--- config.mk ---
export PLATFORM = asap7
export DESIGN_NAME = swap_skid_stage
export DESIGN_NICKNAME = d
export VERILOG_FILES = /design/src/rtl/swap_pkg.sv /design/src/rtl/swap_skid_buf.sv /design/src/rtl/swap_skid_stage.sv
export SDC_FILE = /design/constraint.sdc
export NUM_CORES = 1
export LEC_CHECK = 0
export ABC_AREA = 1
export BUFFER_PORTS_ARGS = -buffer_cell BUFx2_ASAP7_75t_R
export CAP_MARGIN = 25
export CORE_MARGIN = 2
export CORE_UTILIZATION = 60
export CORNER = BC
export CTS_CLUSTER_SIZE = 8
export DETAILED_ROUTE_END_ITERATION = 8
export PLACE_DENSITY = 0.84
export SETUP_SLACK_MARGIN = 5.0
export SYNTH_ARGS = -nofsm -noshare
export SYNTH_HDL_FRONTEND = slang
export SYNTH_SLANG_ARGS = --single-unit
--- constraint.sdc ---
# times in ps, capacitances in fF
create_clock -name clk -period 246 [get_ports clk]
set_input_delay 12.3 -clock clk [delete_from_list [all_inputs] [get_ports clk]]
set_output_delay 12.3 -clock clk [all_outputs]
set_load 5 [all_outputs]
--- src/rtl/swap_pkg.sv ---
// Shared types and default widths for the swap skid stage.
// Optional statistics counters are controlled by the SWAP_STATS_EN macro.
package swap_pkg;

   localparam int W_DEF  = 8;
   localparam int CW_DEF = 16;

   typedef enum logic [1:0] {
      EMPTY = 2'd0,
      ONE   = 2'd1,
      FULL  = 2'd2
   } skid_state_t;

   // Layout of one buffered entry at the default width; the buffer stores the same {a, b, swapped} packing.
   typedef struct packed {
      logic [W_DEF-1:0] a;
      logic [W_DEF-1:0] b;
      logic             swapped;
   } swap_pair_t;

endpackage

--- src/rtl/swap_skid_buf.sv ---
// Two-entry skid buffer: head register drives the output, skid register catches
// the one pair accepted while the head is stalled. Handshake outputs decode from state only.
module swap_skid_buf
   import swap_pkg::*;
#(
   parameter int DW = 2*W_DEF+1
) (
   input  logic          clk,
   input  logic          rst_n,
   input  logic          in_valid,
   output logic          in_ready,
   input  logic [DW-1:0] in_data,
   output logic          out_valid,
   input  logic          out_ready,
   output logic [DW-1:0] out_data
);

   skid_state_t   state_q, state_d;
   logic [DW-1:0] head_q, skid_q;
   logic          push, pop;

   assign push = in_valid & in_ready;
   assign pop  = out_valid & out_ready;

   always_ff @(posedge clk or negedge rst_n) begin
      if (!rst_n) state_q <= EMPTY;
      else        state_q <= state_d;
   end

   always_comb begin
      state_d = state_q;
      unique case (state_q)
         EMPTY: if (push) state_d = ONE;
         ONE: begin
            if (push && !pop)      state_d = FULL;
            else if (pop && !push) state_d = EMPTY;
         end
         FULL:  if (pop) state_d = ONE;
         default: state_d = EMPTY;
      endcase
   end

   always_comb begin
      in_ready  = 1'b0;
      out_valid = 1'b0;
      unique case (state_q)
         EMPTY: in_ready = 1'b1;
         ONE: begin
            in_ready  = 1'b1;
            out_valid = 1'b1;
         end
         FULL:  out_valid = 1'b1;
         default: ;
      endcase
   end

   // Storage: new pairs go to head unless the head is held, in which case they land in skid.
   always_ff @(posedge clk or negedge rst_n) begin
      if (!rst_n) begin
         head_q <= '0;
         skid_q <= '0;
      end else begin
         unique case (state_q)
            EMPTY: if (push) head_q <= in_data;
            ONE: begin
               if (push && pop) head_q <= in_data;
               else if (push)   skid_q <= in_data;
            end
            FULL:  if (pop) head_q <= skid_q;
            default: ;
         endcase
      end
   end

   assign out_data = head_q;

endmodule

--- src/rtl/swap_skid_stage.sv ---
// Pair-exchange stage: swaps (a,b) on request and queues the result in a 2-entry skid buffer.
// Define SWAP_STATS_EN to add saturating swap/transfer counters.
module swap_skid_stage
   import swap_pkg::*;
#(
   parameter int W  = W_DEF,
   parameter int CW = CW_DEF
) (
   input  logic          clk,
   input  logic          rst_n,
   input  logic          in_valid,
   output logic          in_ready,
   input  logic [W-1:0]  in_a,
   input  logic [W-1:0]  in_b,
   input  logic          in_swap,
   output logic          out_valid,
   input  logic          out_ready,
   output logic [W-1:0]  out_a,
   output logic [W-1:0]  out_b,
   output logic          out_swapped
`ifdef SWAP_STATS_EN
   ,
   output logic [CW-1:0] swap_cnt,
   output logic [CW-1:0] xfer_cnt
`endif
);

   localparam int EW = 2*W+1;

   logic [EW-1:0] in_ent, out_ent;

   assign in_ent = in_swap ? {in_b, in_a, 1'b1} : {in_a, in_b, 1'b0};

   swap_skid_buf #(.DW(EW)) u_buf (
      .clk       (clk),
      .rst_n     (rst_n),
      .in_valid  (in_valid),
      .in_ready  (in_ready),
      .in_data   (in_ent),
      .out_valid (out_valid),
      .out_ready (out_ready),
      .out_data  (out_ent)
   );

   assign {out_a, out_b, out_swapped} = out_ent;

`ifdef SWAP_STATS_EN
   function automatic logic [CW-1:0] sat_inc(input logic [CW-1:0] v);
      return (&v) ? v : v + {{(CW-1){1'b0}}, 1'b1};
   endfunction

   logic push, pop;

   assign push = in_valid & in_ready;
   assign pop  = out_valid & out_ready;

   // Statistics stage: both counters may step in the same cycle.
   always_ff @(posedge clk or negedge rst_n) begin
      if (!rst_n) begin
         swap_cnt <= '0;
         xfer_cnt <= '0;
      end else begin
         if (push && in_swap) swap_cnt <= sat_inc(swap_cnt);
         if (pop)             xfer_cnt <= sat_inc(xfer_cnt);
      end
   end
`endif

endmodule

==> results of run 1 <==
-- final cells by class --
type                            count  area [um^2]  area share (%)
Inverter                           23        1.108           2.796
Sequential cell                    36        13.65           34.44
Tap cell                           54        1.575           3.974
Multi-Input combinational cell    164        17.66           44.55
Clock buffer                        8       0.6853           1.729
Timing Repair Buffer               45        3.383           8.536
Tie cell                           36        1.575           3.974
-- kinds of logic (layout without fill, tap and decap cells) --
family	after synthesis	after routing
buf+inv	40	76
simple gates	92	92
other cells	1	36
xor+xnor	1	1
compound gates	71	71
flops	36	36
-- metrics by stage --
stage	util [%]	hold slack, ps	std cells	instance area, um^2	power (mW)
6_report	72.42	-0.4327	366	39.63	0.9243
3_5_place_dp	70.77	36.15	355	38.72	0.8072
2_1_floorplan	-	-4.604	276	35.84	0.7426
5_1_grt	72.42	2.715	366	39.63	0.9574
4_1_cts	72.42	3.231	366	39.63	0.9293
3_3_place_gp	70.77	36.35	355	38.72	0.8014
-- sequential cells by signal, summed over array words and instances, names as in the netlist --
signal / cells
u_buf.skid_q: 17
u_buf.state_q: 2
u_buf.out_data: 17
-- where the power goes --
group	switching [mW]	internal, mW	total (mW)
clock network	0.0704	0.0559	0.126
logic	0.266	0.158	0.424
registers	0.0567	0.317	0.374
-- Yosys cell counts, types with 2 or more instances --
library cell / number
AOI21x1: 18
BUFx2: 5
BUFx3: 6
BUFx6f: 4
DFFASRHQNx1: 36
INVx1: 20
NAND2x1: 68
NAND2x2: 2
NOR2x1: 3
NOR2x2: 2
NOR3x1: 16
OA21x2: 16
OAI21x1: 35
-- path summary, 6_finish.rpt --
check | end | slack [ps]
max in group asynchronous | u_buf.skid_q[13]$_DFFE_PN0P_ | 220
max | u_buf.out_data[15]$_DFFE_PN0P_ | 37
min in group clk | u_buf.out_data[16]$_DFFE_PN0P_ | 3
min reg2reg | u_buf.out_data[14]$_DFFE_PN0P_ | 45
max reg2reg | u_buf.out_data[15]$_DFFE_PN0P_ | 37
min | u_buf.out_data[16]$_DFFE_PN0P_ | -0.4
-- critical path, delay by kind of cell, from the launching register on --
kind,cells,cell delay (ps)
AOI/OAI and AO/OA,2,22
DFF,1,74
buffers and inverters,1,34
and+or+nand+nor,2,58
-- what timing repair did --
action,CTS,global route
hold buffers,3,0
setup endpoints to repair,0,0
endpoints found under the hold margin,38,0
-- metal layers --
metal  vias to the layer above  track usage (%)  wire (um)
M1                         873                -          -
M2                        1148            13.40        236
M3                         120            9.689        253
M4                          15            1.919         69
M5                           0            1.819         15
M6                           0                0          0
M7                           -                0          0
==> results.cfg, run 1 <==
[routing]
drt_pre_antenna_iters = 2
drtIter0Drc = 45
remaining_drc_errors = 0
dr_total_vias = 2156
wl_per_cell_um = 1.571
avgViaCountPerCell = 5.891
drtAntennaViolNets = 0
wl_um = 575

[critical_path]
worst-path-max-fanout = 18
critical_path_required_ps = 270
critical_path.cell_chain = INVx5 -> NOR2x2 -> NOR2x2 -> OAI21x1 -> OAI21x1
cp_slowest_cell = DFFASRHQNx1
cp-startpoint = u_buf.state_q[0]$_DFFE_PN0P_
reg2regPathDepth = 5
source_of_the_worst_register_to_register_timing_path = u_buf.state_q[0]$_DFFE_PN0P_
worst-endpoint-arrival_ps = 233
critPathKind = reg -> reg
cp-start-kind = flop
slowest_delay_ps = 74
setup.worst_path.end_class = flop

[sta]
grt_setup_unrepaired = false
finalSetupTns_ps = 0
final.setup_skew_ps = 3.527
final_critical_delay_including_setup_and_external_delays_ps = 208.6
fmax_mhz = 4795
setup_viol_count_final = 0
timing.final.ws_setup_ps = 37.43
slew_at_the_pin_closest_to_its_max_slew_limit_ps = 114.0
relSlewSlack_pct = 64.39
layout_worst_path_cycle_share_pct = 84.78
timing.hold.ws_ps = -0.4327
timing.final.max_slew_violations = 0
final_hold_viol_count = 1

[place]
buffer_ports.inserted = 39
placement.setup.worst_slack_ps = 43.23
place.gp.congestion = 0.5344
dp_hpwl_um = 455.7

[global_route]
grt_remaining_overflow = 0
grt_pass1_vias = 2019
wire_length_of_the_first_global_routing_pass_um = 986
gr_usage_total_pct = 5.463
grt_max_degree = 37

[final_layout]
fillers = 319
mostFrequentLayoutCell = NAND2x1
antenna_cells_inserted = 0
area.growth.synth_to_final_pct = 15.51
num-nets-final = 332
drive_above_1_share_pct = 25.00
final_cell_mix = NAND2x1, BUFx2, DFFASRHQNx1, TIEHIx1, OAI21x1

[synth]
synthesis.area_um2 = 34.31
synth_top_area_share_pct = 39.78
most_area_hungry_cell_type_in_the_yosys_netlist = DFFASRHQNx1
synth_top_cells_by_area = DFFASRHQNx1, NAND2x1, OAI21x1
synth.ff_latch_count = 36
yosys.area_share.xor_xnor_pct = 0.4675
synth-seq-area-share_pct = 39.78
yosys.area_share.simple_pct = 27.54
synthAdderAreaFrac_pct = 0
main_combinational_cell_family_by_area_after_synthesis = simple AND/OR/NAND/NOR gates
avgSynthCellArea_um2 = 0.1424
synth-compound-area-share_pct = 23.46
ys_types = 23
syn-instance-count = 241
asr_flop_ratio_synth_pct = 100.0
postSynth.topFlopCell = DFFASRHQNx1
synthesis.yosys.warnings = 1

[floorplanning]
core_area_um2 = 54.72
design.die.area_um2 = 133.7
num_rows = 27
io_pins = 40
die_h_um = 11.56
initial_utilization_pct = 62.70
dieWidth_um = 11.56

[clock_network]
cts.path.max_buffers = 2
count_of_clock_tree_sinks = 36
post_cts_resized = 0
tritoncts.num_buffers = 5
worstSkewPairLatency_ps = 38
cts_tree = built
cts_post_setup_buffers_inserted = 0
cts_max_level = 2
clock_tree.root_cell = BUFx2
clk_pin_slew_worst_paths_ps = 24

[min_path]
hp-class = in -> async

[status]
violations = negative hold slack
outcome = complete, but fails checks

[pwr]
leakage_nw = 17.67
max-vdd-ir-drop_v = 0.004325
power_density_nw_per_um2 = 23320

[run]
max_cap_violations = 0
Power figures use the tool's default switching activity.
==> run 2: changes to the inputs <==
--- a/config.mk
+++ b/config.mk
@@ -5,15 +5,15 @@
 export SDC_FILE = /design/constraint.sdc
 export NUM_CORES = 1
 export LEC_CHECK = 0
-export ABC_AREA = 1
+export ABC_AREA = 0
 export BUFFER_PORTS_ARGS = -buffer_cell BUFx2_ASAP7_75t_R
 export CAP_MARGIN = 25
 export CORE_MARGIN = 2
-export CORE_UTILIZATION = 60
+export CORE_UTILIZATION = 57
 export CORNER = BC
 export CTS_CLUSTER_SIZE = 8
 export DETAILED_ROUTE_END_ITERATION = 8
-export PLACE_DENSITY = 0.84
+export PLACE_DENSITY = 0.81
 export SETUP_SLACK_MARGIN = 5.0
 export SYNTH_ARGS = -nofsm -noshare
 export SYNTH_HDL_FRONTEND = slang
==> constraint.sdc (replaced) <==
# times in ps, capacitances in fF
create_clock -name clk -period 200 [get_ports clk]
set_input_delay 10 -clock clk [delete_from_list [all_inputs] [get_ports clk]]
set_output_delay 10 -clock clk [all_outputs]
set_load 5 [all_outputs]
==> results.cfg, run 2 <==
[global_route]
grt_max_degree = 37
wire_length_of_the_first_global_routing_pass_um = 1036
grt_remaining_overflow = 0
gr_usage_total_pct = 5.854
grt_pass1_vias = 2208

[synth]
synth_top_cells_by_area = DFFASRHQNx1, OA21x2, AO221x1
synth_top_area_share_pct = 43.11
most_area_hungry_cell_type_in_the_yosys_netlist = DFFASRHQNx1
synthesis.yosys.warnings = 1
syn-instance-count = 234
synth_most_common_cell = DFFASRHQNx1
ys_types = 22
synth.ff_latch_count = 36
synthesis.area_um2 = 31.65
synth-seq-area-share_pct = 43.11
postSynth.topFlopCell = DFFASRHQNx1
yosys-top-cells-count = DFFASRHQNx1, INVx1, OA21x2, AO21x1
avgSynthCellArea_um2 = 0.1353
asr_flop_ratio_synth_pct = 100.0

[pwr]
total_power_mw = 1.276
power_density_nw_per_um2 = 32670
leakage_nw = 18.02
max-vdd-ir-drop_v = 0.007021

[routing]
drtIter0Drc = 134
dr_total_vias = 2356
routed.top_layer = M5
drt_pre_antenna_iters = 3
m4_layer_wire_length_in_the_routed_design_um = 68
wl_um = 616
wl_per_cell_um = 1.621
drt-m2-wl_um = 227
remaining_drc_errors = 0
drtAntennaViolNets = 0
detailroute.wirelength.m3_um = 297
avgViaCountPerCell = 6.200

[final_layout]
area.growth.synth_to_final_pct = 23.35
fillers = 298
drive_above_1_share_pct = 44.48
final_cell_mix = BUFx2, DFFASRHQNx1, TIEHIx1
mostFrequentLayoutCell = BUFx2
antenna_cells_inserted = 0
num-nets-final = 346

[status]
violations = negative hold slack
outcome = complete, but fails checks

[place]
dp_hpwl_um = 445
buffer_ports.inserted = 39
place.gp.congestion = 0.5255

[critical_path]
cp-start-kind = flop
cp-startpoint = u_buf.state_q[1]$_DFFE_PN0P_
critPathKind = reg -> reg
worst-path-max-fanout = 34
regToRegSetupSlack_ps = 13
worst-endpoint-arrival_ps = 223
endpoint_of_the_worst_slack_reg_to_reg_timing_path = u_buf.out_data[5]$_DFFE_PN0P_
source_of_the_worst_register_to_register_timing_path = u_buf.state_q[1]$_DFFE_PN0P_
critical_path_required_ps = 236
reg2regPathDepth = 5
capture_point_of_the_worst_path = u_buf.out_data[5]$_DFFE_PN0P_
setup.worst_path.end_class = flop

[sta]
setup_viol_count_final = 0
relSlewSlack_pct = 62.05
final.setup_skew_ps = 2.841
finalSetupTns_ps = 0
fmax_mhz = 5348
timing.final.max_slew_violations = 0
grt_setup_unrepaired = false
final_critical_delay_including_setup_and_external_delays_ps = 187.0
slew_at_the_pin_closest_to_its_max_slew_limit_ps = 121.4
layout_worst_path_cycle_share_pct = 93.49
final_hold_viol_count = 1
timing.hold.ws_ps = -1.208

[clock_network]
post_cts_resized = 0
count_of_clock_tree_sinks = 36
tritoncts.num_buffers = 5
cts_max_level = 2
worstSkewPairLatency_ps = 39
cts.path.max_buffers = 2
clock_tree.root_cell = BUFx2
postCtsHoldBufs = 20
cts_post_setup_buffers_inserted = 0
cts_tree = built
clk_pin_slew_worst_paths_ps = 25

[run]
max_cap_violations = 0

[floorplanning]
die_h_um = 11.45
initial_utilization_pct = 58.69
design.die.area_um2 = 131.1
io_pins = 40
num_rows = 27
dieWidth_um = 11.45
core_area_um2 = 53.93

[min_path]
hp-class = in -> async
run 2: power breakdown:
part           internal (mW)  switching [mW]  total (mW)
clock                  0.124          0.0931       0.217
combinational          0.276           0.282       0.558
sequential             0.416          0.0852       0.501
run 2: worst min-delay path by stage:
| stage | from | end | slack (ps) | cells after the start |
|---|---|---|---|---|
| floorplan | rst_n | u_buf.out_data[0]$_DFFE_PN0P_ | -7 | 0 |
| global placement | out_ready | u_buf.state_q[1]$_DFFE_PN0P_ | 25 | 2 |
| detailed placement | out_ready | u_buf.state_q[1]$_DFFE_PN0P_ | 25 | 2 |
| CTS | out_ready | u_buf.state_q[0]$_DFFE_PN0P_ | 1 | 3 |
| global route | out_ready | u_buf.state_q[0]$_DFFE_PN0P_ | 0.4 | 3 |
| finish | rst_n | u_buf.out_data[13]$_DFFE_PN0P_ | -1 | 2 |
run 2: layer usage:
| metal | track usage [%] | up-vias |
|---|---|---|
| M4 | 2.000 | 28 |
| M1 | - | 917 |
| M3 | 11.46 | 164 |
| M7 | 0 | - |
| M5 | 1.871 | 0 |
| M6 | 0 | 0 |
| M2 | 13.16 | 1247 |
run 2: final cells by class:
type,instances,area (um^2),share of cell area (%)
multi-input combinational,145,14.76,37.79
clock buffer,8,1.006,2.577
sequential,36,13.65,34.95
inverter,36,1.604,4.108
tie,36,1.575,4.033
tap,54,1.575,4.033
timing repair buffer,65,4.884,12.51
run 2: logic make-up after synthesis:
family	count (synthesis)	share of synthesized area (%)
simple gates	55	15.38
compound gates	88	30.22
xor+xnor	2	1.013
other cells	1	0.1382
buf+inv	52	10.13
flops	36	43.11
run 2: per-stage QoR:
stage | util, % | setup WS, ps | cells | instance area, um^2 | hold WS (ps)
floorplan | - | 13.57 | 269 | 33.18 | -6.904
global placement | 67.83 | 21.68 | 352 | 36.58 | 25.23
detailed placement | 67.83 | 19.50 | 352 | 36.58 | 25.33
CTS | 72.40 | 15.54 | 380 | 39.05 | 1.028
global route | 72.40 | 8.230 | 380 | 39.05 | 0.4113
finish | 72.40 | 13.02 | 380 | 39.05 | -1.208
run 2: worst max-delay path: stages, from the launching register on:
cell         delay [ps]
DFFASRHQNx1          60
INVx2                35
AO31x2               24
BUFx6f               23
NOR2x1               13
AO21x2               19
==> run 3: changes to the inputs <==
--- a/config.mk
+++ b/config.mk
@@ -13,7 +13,7 @@
 export CORNER = BC
 export CTS_CLUSTER_SIZE = 8
 export DETAILED_ROUTE_END_ITERATION = 8
-export PLACE_DENSITY = 0.81
+export PLACE_DENSITY = 0.9
 export SETUP_SLACK_MARGIN = 5.0
 export SYNTH_ARGS = -nofsm -noshare
 export SYNTH_HDL_FRONTEND = slang
==> results.cfg, run 3 (same netlist as run 2, synthesis figures left out) <==
[critical_path]
critPathKind = reg -> reg
setup.worst_path.end_class = flop
worst-path-max-fanout = 34
reg2regPathDepth = 5
critical_path_required_ps = 235
cp-start-kind = flop
worst-endpoint-arrival_ps = 223

[sta]
relSlewSlack_pct = 61.90
final_hold_viol_count = 3
timing.hold.ws_ps = -1.057
grt_setup_unrepaired = false
final.setup_skew_ps = 2.864
layout_worst_path_cycle_share_pct = 94.34
final_critical_delay_including_setup_and_external_delays_ps = 188.7
setup_viol_count_final = 0
slew_at_the_pin_closest_to_its_max_slew_limit_ps = 121.9
timing.final.max_slew_violations = 0
fmax_mhz = 5300
finalSetupTns_ps = 0

[floorplanning]
io_pins = 40
num_rows = 27
core_area_um2 = 53.93
dieWidth_um = 11.45
initial_utilization_pct = 58.69
die_h_um = 11.45
design.die.area_um2 = 131.1

[status]
violations = negative hold slack
outcome = complete, but fails checks

[place]
dp_hpwl_um = 423.1
post_dp_cell_area_um2 = 36.49
place.gp.congestion = 0.5314
buffer_ports.inserted = 39

[final_layout]
final_cell_mix = BUFx2, DFFASRHQNx1, TIEHIx1
num-nets-final = 345
mostFrequentLayoutCell = BUFx2
finish.instance_area_um2 = 38.70
drive_above_1_share_pct = 44.31
antenna_cells_inserted = 0
fillers = 267
area.growth.synth_to_final_pct = 22.25

[pwr]
power.internal_mw = 0.7679
leakage_nw = 17.67
switchingPower_mw = 0.4549
max-vdd-ir-drop_v = 0.006742
sequentialPowerShare_pct = 40.9
power_density_nw_per_um2 = 31600
power.share.clock_pct = 13.6
switching_power_share_of_the_total_pct = 37.20
power.share.combinational_pct = 45.5

[routing]
dr_total_vias = 2293
drtAntennaViolNets = 0
remaining_drc_errors = 0
wl_um = 594
drtIter0Drc = 102
avgViaCountPerCell = 6.050
wl_per_cell_um = 1.567
drt_pre_antenna_iters = 4

[clock_network]
cts_max_level = 2
worstSkewPairLatency_ps = 38
clock_tree.root_cell = BUFx2
tritoncts.num_buffers = 5
cts_post_setup_buffers_inserted = 0
clk_pin_slew_worst_paths_ps = 24
cts.path.max_buffers = 2
count_of_clock_tree_sinks = 36
cts_tree = built

[global_route]
grt_remaining_overflow = 0
grt_max_degree = 37
wire_length_of_the_first_global_routing_pass_um = 984
grt_pass1_vias = 2096
gr_usage_total_pct = 5.470

[run]
max_cap_violations = 0

[min_path]
hp-class = in -> async
-- run 3: cell types whose count changed in the layout (fill, tap and decap cells not counted), sizes merged --
| cell | before | now |
|---|---|---|
| INV | 36 | 37 |
| BUF | 73 | 71 |
-- run 3: final cells by class --
type | count | area, um^2 | area share [%]
Tap cell | 54 | 1.575 | 4.069
Clock buffer | 7 | 0.6707 | 1.733
Clock inverter | 1 | 0.07290 | 0.1884
Tie cell | 36 | 1.575 | 4.069
Multi-Input combinational cell | 145 | 14.76 | 38.13
Sequential cell | 36 | 13.65 | 35.27
Inverter | 36 | 1.604 | 4.145
Timing Repair Buffer | 64 | 4.797 | 12.40
-- run 3: per-layer routing --
layer	GRT usage [%]	wire length (um)	part of all wire (%)	vias to the layer above
M1	-	-	-	915
M2	12.13	212	36	1198
M3	10.89	295	50	153
M4	1.433	58	9.8	27
M5	2.147	28	4.7	0
M6	0	0	0	0
M7	0	0	0	-
-- run 3: stage by stage --
step	util (%)	setup WS, ps	std cells	total power, mW	hold WS (ps)
after floorplan	-	13.57	269	0.9587	-6.904
final	71.75	11.32	379	1.223	-1.057
after CTS	71.75	15.63	379	1.228	0.6782
after global placement	67.67	22.70	351	1.049	24.90
after detailed placement	67.67	19.47	351	1.056	25.22
after global routing	71.75	6.735	379	1.264	0.9833
-- run 3: final timing paths --
kind / from / endpoint / slack, ps
max reg2reg: u_buf.state_q[1]$_DFFE_PN0P_ / u_buf.out_data[13]$_DFFE_PN0P_ / 11
min reg2reg: u_buf.skid_q[13]$_DFFE_PN0P_ / u_buf.skid_q[13]$_DFFE_PN0P_ / 49
min: rst_n / u_buf.out_data[15]$_DFFE_PN0P_ / -1
max: u_buf.state_q[1]$_DFFE_PN0P_ / u_buf.out_data[13]$_DFFE_PN0P_ / 11
min in group clk: out_ready / u_buf.state_q[0]$_DFFE_PN0P_ / 3
max in group asynchronous: rst_n / u_buf.out_data[14]$_DFFE_PN0P_ / 174
-- run 3: repair_timing --
action                                 in CTS  in global routing
hold buffers                               20                  0
gates resized for setup                     0                  0
endpoints found under the hold margin      54                  0
-- run 3: power by group through the flow --
| stage | combinational (mW) | clock, mW | sequential (mW) |
|---|---|---|---|
| final | 0.557 | 0.166 | 0.500 |
| after global routing | 0.584 | 0.174 | 0.506 |
| after CTS | 0.559 | 0.168 | 0.500 |
| after detailed placement | 0.548 | 0 | 0.508 |
| after global placement | 0.544 | 0 | 0.505 |
| after floorplan | 0.456 | 0 | 0.502 |
-- run 3: critical path, cell delays in order (launching register included) --
cell and delay, ps:
DFFASRHQNx1 60, INVx2 34, AO31x2 25, BUFx6f 21, NOR2x1 14, AO21x2 20
